--- config.mk ---
export PLATFORM = ihp-sg13g2
export DESIGN_NAME = rs_complex
export DESIGN_NICKNAME = d
export VERILOG_FILES = /design/src/rtl/rs_pkg.sv /design/src/rtl/rs_operand_wakeup.sv /design/src/rtl/rs_complex.sv
export SDC_FILE = /design/constraint.sdc
export NUM_CORES = 1
export LEC_CHECK = 0
export BUFFER_PORTS_ARGS = -buffer_cell sg13g2_buf_1
export CAP_MARGIN = 40
export CORE_MARGIN = 17
export CORE_UTILIZATION = 38
export DETAILED_ROUTE_END_ITERATION = 12
export SLEW_MARGIN = 20
export SYNTH_ARGS = -nofsm -noshare
export SYNTH_HDL_FRONTEND = slang
export SYNTH_SLANG_ARGS = --single-unit
--- constraint.sdc ---
create_clock -name clk -period 1.88 [get_ports clk]
set_input_delay 0.376 -clock clk [delete_from_list [all_inputs] [get_ports clk]]
set_output_delay 0.376 -clock clk [all_outputs]
set_load 0.01 [all_outputs]
--- src/rtl/rs_pkg.sv ---
// Shared definitions for the complex-unit reservation station.
// Holds the packed entry field offsets, the data/tag widths and the
// writeback broadcast bundle type used by the station and its operand
// wakeup sub-module.
package rs_pkg;
  localparam int ENTRY_W = 114;
  localparam int DATA_W  = 32;
  localparam int TAG_W   = 4;

  localparam int MEMDATA_HI = 113;
  localparam int MEMDATA_LO = 82;
  localparam int ALUOP_HI   = 81;
  localparam int ALUOP_LO   = 76;
  localparam int MEMWRITE   = 75;
  localparam int MEMREAD    = 74;
  localparam int MEMTOREG   = 73;
  localparam int BRANCH     = 72;
  localparam int REGWRITE   = 71;
  localparam int OP2_HI     = 70;
  localparam int OP2_LO     = 39;
  localparam int OP2_RDY    = 38;
  localparam int OP1_HI     = 37;
  localparam int OP1_LO     = 6;
  localparam int OP1_RDY    = 5;
  localparam int RD_HI      = 4;
  localparam int RD_LO      = 0;

  // One writeback broadcast bus.
  typedef struct packed {
    logic              vld;
    logic [TAG_W-1:0]  tag;
    logic [DATA_W-1:0] data;
  } cdb_t;
endpackage

--- src/rtl/rs_operand_wakeup.sv ---
// Operand wakeup for one source operand.
// A not-ready operand holds its producer tag in its low TAG_W bits; a
// matching broadcast replaces the value and marks it ready. cdb0 wins
// when both buses match. Ready operands pass through untouched.
// Ports:
//   i_val/i_rdy   current operand value and ready bit
//   i_cdb0/i_cdb1 writeback broadcast buses
//   o_val/o_rdy   operand after this cycle's wakeup
module rs_operand_wakeup
  import rs_pkg::*;
(
  input  logic [DATA_W-1:0] i_val,
  input  logic              i_rdy,
  input  cdb_t              i_cdb0,
  input  cdb_t              i_cdb1,
  output logic [DATA_W-1:0] o_val,
  output logic              o_rdy
);
  logic w_hit0, w_hit1;

  assign w_hit0 = !i_rdy && i_cdb0.vld && (i_cdb0.tag == i_val[TAG_W-1:0]);
  assign w_hit1 = !i_rdy && i_cdb1.vld && (i_cdb1.tag == i_val[TAG_W-1:0]);

  always_comb begin
    o_val = i_val;
    o_rdy = i_rdy;
    if (w_hit0) begin
      o_val = i_cdb0.data;
      o_rdy = 1'b1;
    end else if (w_hit1) begin
      o_val = i_cdb1.data;
      o_rdy = 1'b1;
    end
  end
endmodule

--- src/rtl/rs_complex.sv ---
// Two-entry reservation station feeding the complex execution unit.
// Accepts one dispatch per cycle into the lowest free slot, wakes up
// waiting operands from two writeback buses, and presents both slots plus
// an age selector (index of the newer slot) to the consumer, which frees a
// slot by pulsing its issue bit.
// Ports:
//   clk, rst_n                    clock, async active-low reset
//   dispatch_valid/entry/rob_num  dispatch request
//   rs_full                       both slots occupied
//   cdb{0,1}_valid/tag/data       writeback broadcasts (cdb0 has priority)
//   flush                         drop everything, selector back to 0
//   complex_{0,1}_issue           slot consumed this cycle
//   rs_complex_{0,1}[_entry_num]  slot contents / ROB slot, zero when empty
//   selector                      index of the newer slot
// Optional feature macro RS_COMPLEX_PERF_EN adds saturating counters
// perf_issue_cnt (cycles with any issue) and perf_stall_cnt (cycles with
// dispatch_valid while full); flush does not touch them.
module rs_complex
  import rs_pkg::*;
(
  input  logic               clk,
  input  logic               rst_n,
  input  logic               dispatch_valid,
  input  logic [ENTRY_W-1:0] dispatch_entry,
  input  logic [TAG_W-1:0]   dispatch_rob_num,
  output logic               rs_full,
  input  logic               cdb0_valid,
  input  logic [TAG_W-1:0]   cdb0_tag,
  input  logic [DATA_W-1:0]  cdb0_data,
  input  logic               cdb1_valid,
  input  logic [TAG_W-1:0]   cdb1_tag,
  input  logic [DATA_W-1:0]  cdb1_data,
  input  logic               flush,
  input  logic               complex_0_issue,
  input  logic               complex_1_issue,
  output logic [ENTRY_W-1:0] rs_complex_0,
  output logic [ENTRY_W-1:0] rs_complex_1,
  output logic [TAG_W-1:0]   rs_complex_0_entry_num,
  output logic [TAG_W-1:0]   rs_complex_1_entry_num,
  output logic               selector
`ifdef RS_COMPLEX_PERF_EN
  ,output logic [15:0]       perf_issue_cnt,
  output logic [15:0]        perf_stall_cnt
`endif
);
  logic [1:0]              r_vld;
  logic [1:0][ENTRY_W-1:0] r_ent;
  logic [1:0][TAG_W-1:0]   r_rob;
  logic                    r_sel;

  cdb_t                    w_cdb0, w_cdb1;
  logic [1:0]              w_tgt, w_iss;
  logic                    w_full, w_dsp;
  logic [1:0][ENTRY_W-1:0] w_base, w_nxt;
  logic [1:0][DATA_W-1:0]  w_op1, w_op2;
  logic [1:0]              w_op1r, w_op2r;

  assign w_cdb0 = {cdb0_valid, cdb0_tag, cdb0_data};
  assign w_cdb1 = {cdb1_valid, cdb1_tag, cdb1_data};
  assign w_iss  = {complex_1_issue, complex_0_issue};

  // Fullness and target slot come from start-of-cycle occupancy only, so a
  // slot freed by this cycle's issue is not reused until the next cycle.
  assign w_full   = &r_vld;
  assign w_dsp    = dispatch_valid & ~w_full;
  assign w_tgt[0] = ~r_vld[0];
  assign w_tgt[1] = r_vld[0] & ~r_vld[1];

  // Each slot's wakeup logic sees either the stored entry or, when the slot
  // is this cycle's dispatch target (and therefore empty), the incoming
  // entry -- which gives the dispatch-cycle broadcast bypass for free.
  for (genvar g = 0; g < 2; g++) begin : g_slot
    assign w_base[g] = (w_dsp && w_tgt[g]) ? dispatch_entry : r_ent[g];

    rs_operand_wakeup u_wk_op1 (
      .i_val (w_base[g][OP1_HI:OP1_LO]),
      .i_rdy (w_base[g][OP1_RDY]),
      .i_cdb0(w_cdb0),
      .i_cdb1(w_cdb1),
      .o_val (w_op1[g]),
      .o_rdy (w_op1r[g])
    );

    rs_operand_wakeup u_wk_op2 (
      .i_val (w_base[g][OP2_HI:OP2_LO]),
      .i_rdy (w_base[g][OP2_RDY]),
      .i_cdb0(w_cdb0),
      .i_cdb1(w_cdb1),
      .o_val (w_op2[g]),
      .o_rdy (w_op2r[g])
    );

    assign w_nxt[g] = {w_base[g][ENTRY_W-1:REGWRITE], w_op2[g], w_op2r[g],
                       w_op1[g], w_op1r[g], w_base[g][RD_HI:RD_LO]};
  end

  // Empty slots are kept all-zero so the outputs need no masking.
  always_ff @(posedge clk or negedge rst_n) begin
    if (!rst_n) begin
      r_vld <= '0;
      r_ent <= '0;
      r_rob <= '0;
      r_sel <= 1'b0;
    end else if (flush) begin
      r_vld <= '0;
      r_ent <= '0;
      r_rob <= '0;
      r_sel <= 1'b0;
    end else begin
      for (int i = 0; i < 2; i++) begin
        if (w_dsp && w_tgt[i]) begin
          r_vld[i] <= 1'b1;
          r_ent[i] <= w_nxt[i];
          r_rob[i] <= dispatch_rob_num;
        end else if (w_iss[i]) begin
          r_vld[i] <= 1'b0;
          r_ent[i] <= '0;
          r_rob[i] <= '0;
        end else if (r_vld[i]) begin
          r_ent[i] <= w_nxt[i];
        end
      end
      if (w_dsp) r_sel <= w_tgt[1];
    end
  end

  assign rs_full                = w_full;
  assign rs_complex_0           = r_ent[0];
  assign rs_complex_1           = r_ent[1];
  assign rs_complex_0_entry_num = r_rob[0];
  assign rs_complex_1_entry_num = r_rob[1];
  assign selector               = r_sel;

`ifdef RS_COMPLEX_PERF_EN
  always_ff @(posedge clk or negedge rst_n) begin
    if (!rst_n) begin
      perf_issue_cnt <= '0;
      perf_stall_cnt <= '0;
    end else begin
      if ((|w_iss) && (perf_issue_cnt != 16'hFFFF))
        perf_issue_cnt <= perf_issue_cnt + 16'd1;
      if (dispatch_valid && w_full && (perf_stall_cnt != 16'hFFFF))
        perf_stall_cnt <= perf_stall_cnt + 16'd1;
    end
  end
`endif
endmodule

==> results of run 1 <==
[logic make-up (layout without fill, tap and decap cells)]
family                    count (synthesis)  in the layout  synth area share (%)
AOI/OAI and AO/OA                       413            413                  18.1
xor gates and xnor gates                 29             29                  1.74
buffers and inverters                   282            947                  8.30
DFF                                     239            239                  48.3
muxes                                   173            173                  13.0
and+or+nand+nor                         305            305                  10.7
[final cells by class]
cell class              count  area, sq um
flip-flops and latches    239        11700
repair buffers            744         6620
clock buffers              41         1660
multi-input cells         920        10600
inverters                 161          878
fillers                  3572        31400
clock inverters             1         5.44
[worst min-delay path by stage]
stage,from,end,slack (ps)
2_1_floorplan,rs_complex_1[38]$_DFFE_PN0P_,rs_complex_1[38]$_DFFE_PN0P_,300
3_3_place_gp,rs_complex_1[113]$_DFFE_PN0P_,rs_complex_1[113]$_DFFE_PN0P_,300
3_5_place_dp,rs_complex_1[99]$_DFFE_PN0P_,rs_complex_1[99]$_DFFE_PN0P_,310
4_1_cts,dispatch_entry[99],rs_complex_1[99]$_DFFE_PN0P_,230
5_1_grt,dispatch_entry[98],rs_complex_1[98]$_DFFE_PN0P_,230
6_report,dispatch_entry[99],rs_complex_1[99]$_DFFE_PN0P_,270
[critical path, stage by stage, from the launching register on]
cell and delay [ps]:
dfrbpq_2 210, nand3b_1 100, buf_4 100, buf_8 90, mux2_1 120, or4_1 250
nor4_2 150, buf_2 130, buf_8 100, buf_8 70, buf_2 120, a21oi_1 60
a21oi_1 90, o21ai_1 70
[timing repair]
item                       in CTS  in global routing
setup endpoints to repair      13                107
setup buffers                   4                  2
gates resized for setup         2                 12
pin swaps                       1                  4
hold buffers                    0                  0
[registers in the layout (all words and copies together), names as in the netlist]
register and count:
rs_complex_1 114, selector 1, rs_complex_1_entry_num 4, r_vld 2, rs_complex_0 114, rs_complex_0_entry_num 4
[metrics by stage]
step	cell area [sq um]	setup TNS (ps)
floorplan	24300	0
global placement	29600	-13070
detailed placement	29700	-16250
CTS	31400	0
global route	31400	0
finish	31400	0
[metal layers]
metal   track usage (%)  vias to the layer above  routed length, um
Metal5                0                        -                 53
Metal1                -                     6528                  -
Metal2             25.3                     6322              34000
Metal4           0.0624                        9               2340
Metal3             21.0                      459              38500
[power by group]
| group | internal, mW | switching [mW] |
|---|---|---|
| registers | 7.11 | 0.0870 |
| clock network | 2.82 | 1.57 |
| logic | 0.609 | 0.748 |
| total | 10.5 | 2.40 |
[cells in the final DEF (no fill, tap or decap), types with 2 or more instances in the layout]
cell type / count
nand2_1: 176
buf_1: 621
a21oi_1: 69
and3_1: 3
or4_1: 2
a21o_1: 70
nand3b_1: 10
buf_2: 42
a221oi_1: 20
nor4_2: 4
nand2b_1: 11
a22oi_1: 149
nor2_1: 4
dfrbpq_1: 238
xnor2_1: 18
xor2_1: 11
nor3_1: 6
nor2b_1: 4
inv_1: 161
o21ai_1: 104
buf_8: 63
and4_1: 3
mux2_2: 3
buf_4: 25
nand3_1: 28
nor3_2: 3
or2_1: 15
nor4_1: 2
mux2_1: 170
buf_16: 34
and2_1: 25
nand4_1: 5
==> results.toml, run 1 <==
[sta]
setup_viol = 0
max_freq_ghz = 0.567
relSlewSlack_pct = 89.1
maxSlewViolCount = 0
hold_viol = 0
post-route-period-util_pct = 93.8
finClkSkew_ps = 10.7
worst_slew_pin_slew_ps = 272
drv_fanout = 0
hold_ws_ps = 271
rsz0062_at_grt = "no"
layout_setup_ws_ps = 116
fin_crit_ps = 1760

[clocking]
numCtsBuffers = 39
cts_tree = "built"
cts_max_path_buffers = 3
clockRootBuffer = "buf_8"
clk_latency_ps = 300
cts_num_sinks = 239
clkTransAtPathRegs_ps = 30
cts.htree.levels = 3

[yosys]
synthFlopType = "dfrbpq_1"
ys_top_cells_by_count = "239 x dfrbpq_1, 176 x nand2_1, 170 x mux2_1"
synth.largest_area_cell = "dfrbpq_1"
syn_avg_cell_area_sq_um = 16.8
synth-seq-cells = 239
yosysTopAreaCellShare_pct = 48.3
yosysSeqAreaShare_pct = 48.3
netlist_area_sq_mm = 0.0243
synth.distinct_cells = 34
syn_inst = 1441
yosysWarnings = 1
syn_nets = 1639
synth.top_cells.by_area = "dfrbpq_1 48%, mux2_1 13%, a22oi_1 6.7%, nand2_1 5.3%, o21ai_1 3.9%"
yosysMostFrequentCell = "dfrbpq_1"

[placement]
dp_hpwl_um = 61700
dp_slack_ps = -376
dp.cells = 2058
place_congestion = 0.603
io_buffers = 435

[finish]
drive_gt1_share_pct = 8.55
fin_util_pct = 50.0
fin_nets = 2303
antenna_cells = 0
area_delta_synth_final_pct = 29.6
fin_cells = 2106

[power]
ir_drop_mv = 10.8
power_density_mw_per_mm2 = 412
cellLeakagePower_nw = 2170
total_power_mw = 12.9

[route]
drt-initial-drc-count = 886
wl_per_cell_um = 35.6
vias = 13300
drcViolationCount = 0
ant_nets = 0
vias_per_cell = 6.32
drt_first_pass_iters = 5
routed_wl_um = 75000

[status]
status = "completed"

[floorplan]
tap_cells = 0
dieArea_sq_mm = 0.0822
dieHeight_um = 287
fp.coreArea_sq_mm = 0.0629
fp-row-count = 66
start_util_pct = 38.6
die_w_um = 287
ios = 436

[worst_setup_path]
ff2ff_setup_slack_ps = 120
r2r_end = "rs_complex_1[35]$_DFFE_PN0P_"
required_ps = 2060
ff2ff_path_depth = 13
endpoint = "rs_complex_1[35]$_DFFE_PN0P_"
crit_start = "r_vld[0]$_DFFE_PN0P_"
cp-start-kind = "flip-flop"
cp-end-kind = "flip-flop"
crit_type = "reg -> reg"
worst_ep_arrival_time_ps = 1940
critPathMaxFanout = 8
r2r_start = "r_vld[0]$_DFFE_PN0P_"

[global_routing]
grt_antenna_before_repair = 0
grt_max_degree = 9
track_usage_pct = 11.5
overflow = 0
grt_pass1_vias = 13800
grt_pass1_wl_um = 108000

[worst_hold_path]
hold_depth = 3
hold_path.class = "in -> reg"

[job]
maxCapViolCount = 0
Power figures use the tool's default switching activity.
==> inputs of run 2 (changes only) <==
--- a/config.mk
+++ b/config.mk
@@ -7,9 +7,11 @@
 export LEC_CHECK = 0
 export BUFFER_PORTS_ARGS = -buffer_cell sg13g2_buf_1
 export CAP_MARGIN = 40
+export CORE_ASPECT_RATIO = 1.2
 export CORE_MARGIN = 17
 export CORE_UTILIZATION = 38
 export DETAILED_ROUTE_END_ITERATION = 12
+export SETUP_SLACK_MARGIN = 0.3
 export SLEW_MARGIN = 20
 export SYNTH_ARGS = -nofsm -noshare
 export SYNTH_HDL_FRONTEND = slang
==> run 2 against run 1 <==
Effect of this change:
- core utilization rose by 2.2 points
- first-iteration DRC count grew 10%
- largest cell class unchanged
- critical endpoint is now rs_complex_1[8]$_DFFE_PN0P_
- critical path type is now in -> reg
- worst hold slack about the same
- clock power is essentially flat
- cell count increased by 1.5%
==> results.toml, run 2 (synthesis gave the netlist of run 1 again) <==
[floorplan]
dieArea_sq_mm = 0.0823
ios = 436
fp-row-count = 72
start_util_pct = 38.8
fp.coreArea_sq_mm = 0.0626
tap_cells = 0
die_w_um = 265
dieHeight_um = 311

[finish]
fillers = 3493
final_common_cell = "buf_1"
fin_nets = 2335
multi_input_area_sq_mm = 0.0106
area.sequential_sq_mm = 0.0117
fin_area_sq_mm = 0.0327
antenna_cells = 0
layout_common_cells = "611 x buf_1, 237 x dfrbpq_1, 175 x nand2_1"
area_delta_synth_final_pct = 34.7
drive_gt1_share_pct = 11.2

[job]
maxCapViolCount = 0

[route]
drt_first_pass_iters = 5
drt-initial-drc-count = 979
vias_per_cell = 6.39
routed_wl_um = 76400
ant_nets = 0
metal4_length_um = 3680
drt-metal2-wl_um = 36600
wl_per_cell_um = 35.7
vias = 13700
wl_metal3_um = 36000
drcViolationCount = 0

[worst_hold_path]
hold_path.class = "in -> reg"

[placement]
place_area_sq_mm = 0.0294
io_buffers = 435
dp_hpwl_um = 62300
place_congestion = 0.614

[worst_setup_path]
critPathMaxFanout = 7
cp-end-kind = "flip-flop"
cp-start-kind = "input port"
cpMostUsedCell = "buf_1"
max_stage_delay_ps = 240
crit_path_top_delay_cell = "or4_1"
crit_chain = "buf_1, nand3b_1, buf_1, mux2_1, or4_1, nor4_2, buf_2, buf_1, nand2b_1, o21ai_1, o21ai_1"
cp_num_buf_inv = 4
worst_ep_arrival_time_ps = 1960
required_ps = 2060
cp_top_family = "simple AND/OR/NAND/NOR gates"
crit_type = "in -> reg"

[status]
status = "completed"

[global_routing]
grt_pass1_wl_um = 111000
grt_pass1_vias = 13800
track_usage_pct = 11.7
overflow = 0
busiest_layer = "Metal2"
grt_antenna_before_repair = 0
grt_max_degree = 9
grtUsagemetal3_pct = 19.6
metal4_usage_pct = 0.686
gr-usage-metal2_pct = 27.2

[sta]
setup_viol = 0
drv_fanout = 0
post-route-period-util_pct = 95.1
maxSlewViolCount = 0
fin_crit_ps = 1790
worst_slew_pin_slew_ps = 297
relSlewSlack_pct = 88.1
finClkSkew_ps = 11.6
max_freq_ghz = 0.559
rsz0062_at_grt = "yes"
hold_viol = 0

[clocking]
clockRootBuffer = "buf_8"
cts.htree.levels = 3
numCtsBuffers = 39
cts_num_sinks = 239
cts_tree = "built"
clk_latency_ps = 300
cts_max_path_buffers = 3
clkTransAtPathRegs_ps = 30

[power]
cellLeakagePower_nw = 2110
power_density_mw_per_mm2 = 398
ir_drop_mv = 6.97
total_power_mw = 13.0
==> run 2: area by class of cell <==
| cell class | count | area share (%) |
|---|---|---|
| clock buffers | 41 | 5.09 |
| flip-flops and latches | 239 | 35.8 |
| repair buffers | 776 | 23.9 |
| inverters | 161 | 2.68 |
| multi-input cells | 920 | 32.5 |
| clock inverters | 1 | 0.0167 |
==> run 2: worst paths after layout <==
kind | start | to | slack, ps | cells past startpoint
worst max-delay path | dispatch_valid | rs_complex_1[8]$_DFFE_PN0P_ | 90 | 11
worst min-delay path | dispatch_entry[85] | rs_complex_0[85]$_DFFE_PN0P_ | 270 | 3
worst max register to register | r_vld[1]$_DFFE_PN0P_ | rs_complex_1[8]$_DFFE_PN0P_ | 90 | 10
worst min register to register | selector$_DFFE_PN0P_ | selector$_DFFE_PN0P_ | 310 | 2
max in group asynchronous | rst_n | rs_complex_1[108]$_DFFE_PN0P_ | 870 | 4
min in group asynchronous | rst_n | rs_complex_1_entry_num[1]$_DFFE_PN0P_ | 600 | 2
==> run 2: tightest hold or removal path, stage by stage <==
cell	delay [ps]
buf_1	60
a22oi_1	60
inv_1	30
==> run 2: through the flow <==
stage | setup WS [ps] | setup TNS, ps | hold WS [ps] | utilization [%] | std cells
after floorplan | 144 | 0 | 303 | - | 1441
after global routing | -12.8 | -21.5 | 226 | 52.2 | 2138
after CTS | 124 | 0 | 234 | 51.5 | 2122
final | 91.5 | 0 | 270 | 52.2 | 2138
after detailed placement | -241 | -19750 | 303 | 46.9 | 2035
after global placement | -241 | -18130 | 299 | 46.9 | 2035
==> run 2: routing by layer <==
| layer | share of wire, % | vias up |
|---|---|---|
| Metal4 | 4.8 | 6 |
| Metal2 | 48 | 6481 |
| Metal5 | 0.11 | - |
| Metal3 | 47 | 569 |
| Metal1 | - | 6599 |
==> run 2: power breakdown <==
| part | switching (mW) | internal [mW] | total (mW) |
|---|---|---|---|
| registers | 0.0876 | 7.11 | 7.20 |
| clock network | 1.55 | 2.82 | 4.37 |
| logic | 0.763 | 0.674 | 1.44 |
| total | 2.40 | 10.6 | 13.0 |
==> run 2: repair_timing <==
item / CTS / global route
gates resized for setup: 89 / 43
endpoints found under the hold margin: 0 / 0
setup buffers: 45 / 16
hold buffers: 0 / 0
endpoints found under the setup margin: 163 / 181
pin swaps: 48 / 46
